## src/rtl/vpu_dispatch.sv

```systemverilog
// vpu_dispatch: instruction front end for the SIMD/scalar VPU.
// Buffers packed instructions in a small FIFO, unpacks the head entry onto the
// VPU field bus, pulses vpu_start once, and holds the fields until vpu_done.
// Also counts retired instructions and runs a watchdog on the WAIT phase.
module vpu_dispatch #(
  parameter int DEPTH       = 4,
  parameter int INSTR_W     = 96,
  parameter int TIMEOUT_CYC = 1024,
  parameter int CNT_W       = 16
) (
  input  logic               clk,
  input  logic               rst,
  input  logic               in_valid,
  output logic               in_ready,
  input  logic [INSTR_W-1:0] in_instr,
  input  logic               flush,
  input  logic               clear_err,
  output logic               vpu_start,
  input  logic               vpu_done,
  output logic [2:0]         vpu_type,
  output logic [2:0]         vreg_dst,
  output logic [2:0]         vreg_a,
  output logic [2:0]         vreg_b,
  output logic [2:0]         vpu_opcode,
  output logic               scalar_b,
  output logic [12:0]        addr_a,
  output logic [12:0]        addr_b,
  output logic [12:0]        addr_out,
  output logic [12:0]        addr_const,
  output logic [9:0]         opcode,
  output logic               busy,
  output logic               idle,
  output logic [CNT_W-1:0]   retired,
  output logic               err_timeout
);

  // Bits above the addr_const field carry no meaning, so only the used low
  // part of each instruction is stored.
  localparam int FIELD_W = 78;
  localparam int PTR_W   = (DEPTH > 1) ? $clog2(DEPTH) : 1;
  localparam int LVL_W   = PTR_W + 1;
  localparam int WD_W    = $clog2(TIMEOUT_CYC + 1);

  typedef enum logic [1:0] {
    S_IDLE  = 2'd0,
    S_ISSUE = 2'd1,
    S_WAIT  = 2'd2
  } state_t;

  state_t             state;
  logic [FIELD_W-1:0] mem [DEPTH];
  logic [PTR_W-1:0]   wr_ptr;
  logic [PTR_W-1:0]   rd_ptr;
  logic [LVL_W-1:0]   level;
  logic [WD_W-1:0]    wd_cnt;
  logic [FIELD_W-1:0] head;
  logic               full;
  logic               empty;
  logic               push;
  logic               pop;

  assign full     = (level == LVL_W'(DEPTH));
  assign empty    = (level == '0);
  assign in_ready = !full;
  assign push     = in_valid && !full && !flush;
  assign pop      = (state == S_IDLE) && !empty && !flush;
  assign head     = mem[rd_ptr];
  assign busy     = (state != S_IDLE);
  assign idle     = (state == S_IDLE) && empty;

  // Instruction storage; data only, never reset.
  always_ff @(posedge clk) begin
    if (push) begin
      mem[wr_ptr] <= in_instr[FIELD_W-1:0];
    end
  end

  // FIFO pointers and fill level; flush discards queued entries and any push.
  always_ff @(posedge clk or posedge rst) begin
    if (rst) begin
      wr_ptr <= '0;
      rd_ptr <= '0;
      level  <= '0;
    end else if (flush) begin
      wr_ptr <= '0;
      rd_ptr <= '0;
      level  <= '0;
    end else begin
      if (push) begin
        wr_ptr <= (wr_ptr == PTR_W'(DEPTH - 1)) ? '0 : wr_ptr + 1'b1;
      end
      if (pop) begin
        rd_ptr <= (rd_ptr == PTR_W'(DEPTH - 1)) ? '0 : rd_ptr + 1'b1;
      end
      if (push && !pop) begin
        level <= level + 1'b1;
      end else if (pop && !push) begin
        level <= level - 1'b1;
      end
    end
  end

  // Issue FSM: latch head fields, pulse start, wait for done or watchdog expiry.
  always_ff @(posedge clk or posedge rst) begin
    if (rst) begin
      state       <= S_IDLE;
      vpu_start   <= 1'b0;
      vpu_type    <= '0;
      vreg_dst    <= '0;
      vreg_a      <= '0;
      vreg_b      <= '0;
      vpu_opcode  <= '0;
      scalar_b    <= 1'b0;
      addr_a      <= '0;
      addr_b      <= '0;
      addr_out    <= '0;
      opcode      <= '0;
      addr_const  <= '0;
      wd_cnt      <= '0;
      retired     <= '0;
      err_timeout <= 1'b0;
    end else begin
      vpu_start <= 1'b0;
      // A watchdog expiry later in this block overrides a same-cycle clear.
      if (clear_err) begin
        err_timeout <= 1'b0;
      end
      case (state)
        S_IDLE: begin
          if (pop) begin
            vpu_type   <= head[2:0];
            vreg_dst   <= head[5:3];
            vreg_a     <= head[8:6];
            vreg_b     <= head[11:9];
            vpu_opcode <= head[14:12];
            scalar_b   <= head[15];
            addr_a     <= head[28:16];
            addr_b     <= head[41:29];
            addr_out   <= head[54:42];
            opcode     <= head[64:55];
            addr_const <= head[77:65];
            vpu_start  <= 1'b1;
            state      <= S_ISSUE;
          end
        end
        S_ISSUE: begin
          wd_cnt <= '0;
          state  <= S_WAIT;
        end
        S_WAIT: begin
          if (vpu_done) begin
            retired <= retired + 1'b1;
            state   <= S_IDLE;
          end else if (wd_cnt == WD_W'(TIMEOUT_CYC - 1)) begin
            err_timeout <= 1'b1;
            state       <= S_IDLE;
          end else begin
            wd_cnt <= wd_cnt + 1'b1;
          end
        end
        default: begin
          state <= S_IDLE;
        end
      endcase
    end
  end

endmodule

```

## config.mk

```make
export PLATFORM = asap7
export DESIGN_NAME = vpu_dispatch
export DESIGN_NICKNAME = d
export VERILOG_FILES = /design/src/rtl/vpu_dispatch.sv
export SDC_FILE = /design/constraint.sdc
export NUM_CORES = 1
export LEC_CHECK = 0
export ABC_CLOCK_PERIOD_IN_PS = 319
export BUFFER_PORTS_ARGS = -buffer_cell BUFx2_ASAP7_75t_R
export CORE_MARGIN = 1.5
export CORE_UTILIZATION = 40
export CORNER = TC
export DETAILED_ROUTE_END_ITERATION = 16
export GPL_ROUTABILITY_DRIVEN = 0
export SKIP_CTS_REPAIR_TIMING = 1
export SYNTH_ARGS = -nofsm -noshare
export SYNTH_HDL_FRONTEND = slang
export SYNTH_SLANG_ARGS = --single-unit
```

## constraint.sdc

```tcl
# times in ps, capacitances in fF
create_clock -name clk -period 319 [get_ports clk]
set_input_delay 31.9 -clock clk [delete_from_list [all_inputs] [get_ports clk]]
set_output_delay 31.9 -clock clk [all_outputs]
set_load 2 [all_outputs]
```

* After elaboration in Yosys (flattened, before gate mapping)
Memories as Yosys holds them, arrays and structs flattened. A register that Yosys moved wholly into a read port is not among the register bits.
Index checks and enable logic that the tools add are counted.
** Storage, ports and cells
- Bits in registers :: 38
- RAM bits :: 312
- Word-level logic and storage cells :: 72
- Memories :: 1
** Operators by class
- $add $sub $neg :: 6
- Eq/ne operators :: 10
- Muxes and demuxes :: 24
- Reduce and logical (&&, ||, !) cells :: 23
** Memory list
- mem :: words 4, width 78, read ports 1, clocked after memory_dff 1, wr ports 1, RTL line 51 : logic [FIELD_W-1:0] mem [DEPTH];
** Operator list (count)
- 11-bit two-way mux :: 2
- 11-bit one-hot mux with 2 select lines :: 1
- 2-bit two-way mux :: 9
- 16-bit by 1-bit adder with 16-bit output, second input constant :: 1
- 11-bit by 1-bit adder with 11-bit output, second input constant :: 1
- 11-bit by 10-bit equality test with 1-bit output, second input constant :: 1
- 3-bit two-way mux :: 3
- 1-bit two-way mux :: 8
- 2-bit nonzero test :: 4
- 1-bit logical AND :: 7
- 2-bit equality test, second input constant :: 3
- 2-bit inequality test, second input constant :: 3
- 2-bit one-hot mux with 3 select lines :: 1
- 2-bit AND reduction :: 3
- 1-bit logical NOT :: 5
- 2-bit by 1-bit adder with 2-bit output, second input constant :: 2
- 3-bit by 1-bit adder with 3-bit output, second input constant :: 1
- 3-bit equality test, second input constant :: 1
- 3-bit logical NOT :: 1
- 3-bit inequality test, second input constant :: 1
- 3-bit AND reduction :: 1
- 3-bit nonzero test :: 1
- 3-bit by 1-bit subtractor with 3-bit output, second input constant :: 1
- 2-bit by 1-bit equality test with 1-bit output, second input constant :: 1
- 2-bit logical NOT :: 1

* Logic depth before layout (Yosys ltp)
Gate-level depths: netlist of the first run.
- Word-level depth :: 9
- Mapped depth :: 9

* Least setup slack after synthesis of the first run
No wires, ideal clock.
- Kind :: reg-to-reg
- Start point :: register wd_cnt[2]
- End point :: register wd_cnt[6]
- Library setup time :: 28.6 ps
- Arrival :: 290.3 ps
- Data required time :: 290.4 ps
- Path slack :: 0.1 ps
- Stages on the path, launching flop included :: 8
- Path buffers :: 1
- Period minus slack after synthesis :: 318.9 ps
- Cell sequence :: DFFASRHQNx1 OR5x1 BUFx3 OR4x2 AOI21x1 INVx4 OA21x2 OAI21x1
** On the way
- Cells in the longest elaborated chain, start to end :: 4
** RTL lines
- from (decl) :: RTL line 55 : logic [WD_W-1:0] wd_cnt;
- from (signal assigned) :: RTL line 158 : wd_cnt <= wd_cnt + 1'b1;
- 11-bit by 1-bit adder with 11-bit output :: RTL line 158
- 11-bit two-way mux :: RTL line 154 : end else if (wd_cnt == WD_W'(TIMEOUT_CYC - 1)) begin
- 11-bit two-way mux :: RTL line 151 : if (vpu_done) begin
- 11-bit one-hot mux with 2 select lines :: RTL line 128 : case (state)
Several ways; a longest one is shown, not always the timed one. The select of a mux whose other input is x is not followed.
A chain may end at the register's enable or synchronous reset.

==> impl_metrics.toml, run 1 <==
[setup_path]
worstPathMaxFanout = 107
arrival_ps = 426
cp-end-kind = "register"
crit_required_ps = 399
start_kind = "register"
critPathKind = "register to register"

[synthesis]
ys_warn_count = 1
yosys.area.top_type_share_pct = 33.08
synth_flop_cell = "DFFHQNx1"
synthAdderAreaFrac_pct = 0
synth_comb_area_leader = "compound AO/OA/AOI/OAI gates"
yosysMostFrequentCell = "DFFHQNx1"
avgSynthCellArea_um2 = 0.1337
ys_async_sr_fraction_pct = 27.10
synth_seq_area_share_pct = 49.07
ys_ff_latch = 428
netlist_area_um2 = 275.0
synth_xor_area_share_pct = 0.8748
syn_inst = 2057
synth.top_cells.by_area = "DFFHQNx1 (33%), DFFASRHQNx1 (16%), AO21x1 (7.6%)"
synth-compound-area-share_pct = 24.46
synth_largest_area_cell = "DFFHQNx1"
yosys.area_share.simple_pct = 17.49
ys_types = 28
ys_top_cells_by_count = "DFFHQNx1 (312), INVx1 (270), AO21x1 (240)"

[timing]
finClkSkew_ps = 11.72
finalCritPeriodShare_pct = 108.4
hold_slack_ps = 7.652
slew_viol_final = 0
fmax_ghz = 2.891
period_needed_ps = 345.9
relSlewSlack_pct = 29.79
worst_slack_ps = -26.85
setup_viol = 21
tightest_slew_ps = 224.7
tns_ps = -377.0
hold_viol = 0

[drt]
wl_per_cell_um = 1.983
drtIter0Drc = 334
routed-wl-m4_um = 411
wl_m2_um = 2422
drc = 0
vias_per_cell = 6.582
drt_wl_total_um = 5750
route.m3.wl_um = 2764
dr.pass1.iters = 4
ant_nets = 0
vias = 19090

[clock_network]
numCtsBuffers = 24
tritoncts = "built"
cts.sinks = 428
htreeDepth = 1
insertion_delay_ps = 97
clk_path_buf_depth = 3
clk_pin_slew_ps = 18
clock-root-buffer = "BUFx8"

[die]
fp.coreArea_um2 = 678.8
rows = 96
ioPinCount = 201
dieArea_um2 = 853.8
initial_core_util_pct = 40.51
die-width_um = 29.22
dieHeight_um = 29.22

[grt]
first_global_vias = 16280
grt_max_degree = 108
grt_util_all_layers_pct = 7.586
grt-ovfl-total = 0
grt_pass1_wl_um = 8618

[outcome]
violations = "negative setup slack"
outcome = "finished with violations"

[layout]
layout.nets = 2743
stdcell_count = 2900
fin_area_um2 = 333.3
syn2layout_area_growth_pct = 21.19
drive_above_1_share_pct = 40.09
diodes = 0

[min_path]
hold_path_class = "primary input to asynchronous set/reset pin"

[placement]
portBuffers = 182
placed_cells = 2542
dp_hpwl_um = 3730
dp_slack_ps = 18.61
placed_cell_area_um2 = 300.4

[pwr]
leakage_nw = 273.2
p_per_area_mw_per_mm2 = 19300
ir_worst_vdd_mv = 6.947

[flow_run]
cap_violations = 0
## metrics by stage
stage               utilization, %  total power, mW
finish                       49.09            6.431
CTS                          45.71            6.354
floorplan                        -            4.724
global placement             44.25            5.172
global route                 49.09            6.671
detailed placement           44.25            5.197
## cell usage in the layout (no fill, tap or decap), types with 8 or more instances in the layout
| cell type | n |
|---|---|
| BUFx2 | 497 |
| DFFHQNx1 | 312 |
| INVx1 | 268 |
| AO21x1 | 240 |
| NAND2x1 | 238 |
| NOR2x1 | 163 |
| OA21x2 | 160 |
| OA211x2 | 160 |
| DFFASRHQNx1 | 116 |
| TIEHIx1 | 116 |
| AND2x2 | 87 |
| AOI21x1 | 84 |
| BUFx3 | 51 |
| BUFx6f | 36 |
| BUFx16f | 22 |
| OR3x1 | 18 |
| XNOR2x2 | 15 |
| AND3x1 | 12 |
| OAI21x1 | 10 |
| OR2x2 | 8 |
## kinds of logic after synthesis
family | Yosys count
compound gates | 656
xor+xnor | 15
buf+inv | 412
flops | 428
other cells | 1
simple gates | 545
## final cells by class
type	count	area, µm²
fillers	3456	345.6
flip-flops and latches	428	135.0
multi-input cells	1216	117.8
repair buffers	583	46.50
inverters	272	12.00
clock buffers	37	9.360
well taps	241	7.028
tie cells	116	5.074
clock inverters	7	0.5686
## layer usage
metal / up-vias / global-route usage, % / part of all wire [%]
M1: 7711 / - / -
M2: 10450 / 18.67 / 42
M4: 142 / 1.690 / 7.1
M7: - / 0 / 0
M6: 0 / 0 / 0
M5: 0 / 1.969 / 2.6
M3: 785 / 14.79 / 48
## report_power, final
part	switching, mW	internal [mW]
sequential	0.384	2.42
combinational	1.09	1.36
clock	0.557	0.618
## path summary, 6_finish.rpt
path	start	to	slack, ps	cells past startpoint
max	rd_ptr[0]	addr_a[6]	-27	5
min	rst	addr_a[12]	8	5
max reg2reg	rd_ptr[0]	addr_a[6]	-27	5
min reg2reg	addr_b[12]	addr_b[12]	57	1
max in group asynchronous	rst	vreg_b[1]	222	6
min in group clk	flush	wr_ptr[1]	10	5
## critical path, stage by stage (launching register included)
cell	delay, ps
DFFASRHQNx1	75
BUFx24	39
OA211x2	96
INVx1	10
OA211x2	29
AOI21x1	10
## flip-flops by register name, indices dropped and copies added, names as in the netlist, 10 cells and up
register and cells:
wd_cnt 11, addr_out 13, addr_b 13, mem 312
opcode 10, retired 16, addr_a 13, addr_const 13
(Power assumes the default switching activity.)
==> inputs of run 2 (changes only) <==
--- a/config.mk
+++ b/config.mk
@@ -10,8 +10,10 @@
 export CORE_MARGIN = 1.5
 export CORE_UTILIZATION = 40
 export CORNER = TC
+export CTS_BUF_LIST = BUFx8_ASAP7_75t_R
 export DETAILED_ROUTE_END_ITERATION = 16
 export GPL_ROUTABILITY_DRIVEN = 0
+export REMOVE_ABC_BUFFERS = 1
 export SKIP_CTS_REPAIR_TIMING = 1
 export SYNTH_ARGS = -nofsm -noshare
 export SYNTH_HDL_FRONTEND = slang
==> impl_metrics.toml, run 2 (synthesis results as in run 1) <==
[layout]
layout.nets = 2695
diodes = 0
fin_util_pct = 48.93
syn2layout_area_growth_pct = 20.79
largest_register = "mem"
layout_common_cells = "BUFx2 (424), DFFHQNx1 (312), INVx1 (293)"
final_common_cell = "BUFx2"
stdcell_count = 2877
fill_cells = 3560
largest_register_ffs = 312
reg_top3 = "mem: 312 flops, retired: 16 flops"
drive_above_1_share_pct = 38.92

[placement]
portBuffers = 182
placed_cells = 2534
dp_hpwl_um = 3574

[drt]
drt_wl_total_um = 5763
wl_per_cell_um = 2.003
drtIter0Drc = 318
vias = 19050
vias_per_cell = 6.621
drc = 0
dr.pass1.iters = 4
ant_nets = 0

[setup_path]
worstPathMaxFanout = 24
crit_required_ps = 396
arrival_ps = 388
reg2reg_slack_ps = 8
start_kind = "register"
cp-end-kind = "register"
critPathKind = "register to register"

[flow_run]
cap_violations = 0

[clock_network]
insertion_delay_ps = 89
htreeDepth = 2
numCtsBuffers = 53
clk_pin_slew_ps = 15
clock-root-buffer = "BUFx8"
tritoncts = "built"
clk_path_buf_depth = 3
cts.sinks = 428

[timing]
relSlewSlack_pct = 33.83
grt_setup_unrepaired = "false"
fmax_ghz = 3.216
slew_viol_final = 0
hold_slack_ps = 6.005
finClkSkew_ps = 7.644
setup_viol = 0
finalCritPeriodShare_pct = 97.48
period_needed_ps = 310.9
hold_viol = 0
tightest_slew_ps = 211.7

[die]
initial_core_util_pct = 40.51
fp.coreArea_um2 = 678.8
ioPinCount = 201
dieArea_um2 = 853.8
rows = 96
dieHeight_um = 29.22
die-width_um = 29.22

[pwr]
p_total_mw = 6.511
leakage_nw = 271.6
ir_worst_vdd_mv = 7.482
p_per_area_mw_per_mm2 = 19600

[min_path]
hold_path_class = "primary input to register"

[grt]
grt_pass1_wl_um = 8796
grt_max_degree = 160
grt-ovfl-total = 0
grt_util_all_layers_pct = 7.775
first_global_vias = 16690

[outcome]
outcome = "finished clean"
## run 2: cell count changes in the layout (fill, tap and decap cells not counted), sizes merged
| cell | before | now |
|---|---|---|
| BUF | 620 | 573 |
| INV | 279 | 303 |
## run 2: final cells by class
cell class,instances,area (µm²),share of cell area (%)
clock buffer,67,11.72,3.529
clock inverter,31,1.545,0.4653
inverter,272,12.01,3.617
multi-input combinational,1216,118.5,35.67
sequential,428,135.0,40.63
tap,241,7.028,2.116
tie,116,5.074,1.527
timing repair buffer,506,41.35,12.45
## run 2: per-stage QoR
stage | cell area [µm²] | setup TNS, ps | worst slack (ps)
after CTS | 313.3 | 0 | 7.507
after global routing | 332.2 | 0 | 2.695
after floorplan | 269.8 | -233205 | -1141
after global placement | 300.1 | 0 | 8.422
after detailed placement | 300.1 | 0 | 7.120
final | 332.2 | 0 | 8.054
## run 2: worst max-delay path: stages (launching register included)
cell and delay [ps]:
DFFASRHQNx1 78, NAND2x1 34, OAI21x1 19, OR4x1 43, BUFx6f 26, BUFx6f 33, NAND2x1 17, OA21x2 23
BUFx2 17
## run 2: power breakdown
| group | switching, mW | total [mW] | internal [mW] | leakage (nW) |
|---|---|---|---|---|
| combinational | 1.08 | 2.40 | 1.32 | 163 |
| clock | 0.577 | 1.30 | 0.727 | 17.1 |
| sequential | 0.387 | 2.81 | 2.42 | 91.4 |
## run 2: worst paths after layout
path / start / cells past startpoint / to
worst max-delay path: level[0] / 8 / mem[3][45]
worst min-delay path: in_instr[47] / 4 / mem[0][47]
worst max register to register: level[0] / 8 / mem[3][45]
worst min register to register: addr_out[7] / 1 / addr_out[7]
max in group asynchronous: rst / 6 / wd_cnt[2]
min in group asynchronous: rst / 6 / retired[10]
## run 2: layer usage
layer | up-vias | GRT usage, % | wire [µm]
M1 | 7640 | - | -
M2 | 10460 | 18.48 | 2458
M3 | 776 | 15.04 | 2669
M4 | 179 | 2.635 | 436
M5 | 0 | 1.969 | 198
M6 | 0 | 0 | 0
M7 | - | 0 | 0
==> inputs of run 3 (changes only) <==
--- a/config.mk
+++ b/config.mk
@@ -5,14 +5,15 @@
 export SDC_FILE = /design/constraint.sdc
 export NUM_CORES = 1
 export LEC_CHECK = 0
-export ABC_CLOCK_PERIOD_IN_PS = 319
+export ABC_CLOCK_PERIOD_IN_PS = 250
 export BUFFER_PORTS_ARGS = -buffer_cell BUFx2_ASAP7_75t_R
 export CORE_MARGIN = 1.5
-export CORE_UTILIZATION = 40
+export CORE_UTILIZATION = 55
 export CORNER = TC
 export CTS_BUF_LIST = BUFx8_ASAP7_75t_R
 export DETAILED_ROUTE_END_ITERATION = 16
 export GPL_ROUTABILITY_DRIVEN = 0
+export PLACE_DENSITY = 0.79
 export REMOVE_ABC_BUFFERS = 1
 export SKIP_CTS_REPAIR_TIMING = 1
 export SYNTH_ARGS = -nofsm -noshare
==> constraint.sdc (replaced) <==
# times in ps, capacitances in fF
create_clock -name clk -period 250 [get_ports clk]
set_input_delay 12.5 -clock clk [delete_from_list [all_inputs] [get_ports clk]]
set_output_delay 12.5 -clock clk [all_outputs]
set_load 2 [all_outputs]
==> impl_metrics.toml, run 3 (synthesis results as in run 1) <==
[layout]
largest_register_ffs = 312
diodes = 0
syn2layout_area_growth_pct = 25.99
layout_common_cells = "BUFx2 (479), DFFHQNx1 (312), INVx1 (295)"
stdcell_count = 2930
drive_above_1_share_pct = 42.44
largest_register = "mem"
layout.nets = 2829
fill_cells = 2225
multi_input_area_um2 = 119.7
final_common_cell = "BUFx2"
seq_area_um2 = 135.0
fin_util_pct = 70.16
reg_top3 = "mem: 312 flops, retired: 16 flops"

[drt]
vias = 20170
drt_wl_total_um = 5955
dr.pass1.iters = 4
vias_per_cell = 6.884
wl_per_cell_um = 2.032
ant_nets = 0
routed-wl-m4_um = 625
drc = 0
drtIter0Drc = 359
route.m3.wl_um = 2992
wl_m2_um = 2189

[pwr]
ir_worst_vdd_mv = 10.04
p_per_area_mw_per_mm2 = 24010
leakage_nw = 305.3

[setup_path]
worstPathMaxFanout = 20
arrival_ps = 378
startpoint = "level[1]"
start_kind = "register"
cp-end-kind = "register"
critPathKind = "register to register"
crit_required_ps = 330
rr_startpoint = "level[1]"

[timing]
period_needed_ps = 297.7
tns_ps = -13364
hold_slack_ps = 3.278
setup_viol = 416
slew_viol_final = 0
relSlewSlack_pct = 53.55
finalCritPeriodShare_pct = 119.1
hold_viol = 0
fmax_ghz = 3.359
finClkSkew_ps = 8.599
tightest_slew_ps = 148.6
grt_setup_unrepaired = "true"
worst_slack_ps = -47.71

[min_path]
hold_path_class = "primary input to register"
min_from = "in_instr[72]"

[clock_network]
clock-root-buffer = "BUFx8"
clk_pin_slew_ps = 15
numCtsBuffers = 51
clk_path_buf_depth = 3
insertion_delay_ps = 91
cts.sinks = 428
htreeDepth = 2
tritoncts = "built"

[placement]
dp_hpwl_um = 3735
dp_slack_ps = -42.09
placed_cells = 2516
portBuffers = 182

[die]
dieArea_um2 = 643.1
fp.coreArea_um2 = 493.8
rows = 82
initial_core_util_pct = 55.69
dieHeight_um = 25.36
die-width_um = 25.36
ioPinCount = 201

[grt]
first_global_vias = 17160
grt-ovfl-total = 0
grt_max_degree = 87
grt_pass1_wl_um = 8618
grt_util_all_layers_pct = 10.00

[outcome]
violations = "negative setup slack"
outcome = "finished with violations"

[flow_run]
cap_violations = 0
-- run 3: cell types whose count changed in the layout (fill, tap and decap cells not counted), sizes merged --
cell,change
BUF,+124
INV,+6
-- run 3: final cells by class --
| cell class | count | area share (%) |
|---|---|---|
| sequential | 428 | 38.95 |
| multi-input combinational | 1216 | 34.54 |
| timing repair buffer | 642 | 16.88 |
| inverter | 272 | 3.464 |
| clock buffer | 55 | 2.778 |
| tie | 116 | 1.465 |
| tap | 164 | 1.380 |
| clock inverter | 37 | 0.5387 |
-- run 3: where the power goes --
| part | switching [mW] | total [mW] | leakage [nW] | internal (mW) |
|---|---|---|---|---|
| combinational | 1.43 | 3.23 | 199 | 1.80 |
| sequential | 0.511 | 3.60 | 91.4 | 3.09 |
| clock | 0.719 | 1.49 | 14.5 | 0.774 |
-- run 3: final timing paths --
| kind | depth (start not counted) | slack [ps] | endpoint |
|---|---|---|---|
| setup / recovery | 8 | -48 | mem[1][76] |
| hold / removal | 5 | 3 | mem[0][72] |
| setup reg to reg | 8 | -48 | mem[1][76] |
| hold reg to reg | 1 | 57 | err_timeout |
| max in group asynchronous | 6 | 173 | addr_const[2] |
| min in group asynchronous | 6 | 12 | opcode[2] |
-- run 3: critical path: stages (launching register included) --
cell	delay, ps
DFFASRHQNx1	76
NAND2x1	29
BUFx3	23
OA211x2	29
AND3x4	34
BUFx3	23
BUFx6f	25
NOR2x1	16
AO21x1	23
-- run 3: metal layers --
metal	part of all wire (%)	global-route usage, %	vias to the layer above
M1	-	-	7904
M2	37	23.52	10920
M3	50	19.85	1176
M4	10	3.089	168
M5	2.4	2.471	4
M6	0	0	2
M7	0.067	0	-
-- run 3: metrics by stage --
| step | power [mW] | instance area, µm² |
|---|---|---|
| global placement | 6.661 | 304.1 |
| floorplan | 5.809 | 269.8 |
| finish | 8.319 | 346.5 |
| global route | 8.598 | 346.5 |
| detailed placement | 6.706 | 304.1 |
| CTS | 8.170 | 315.6 |
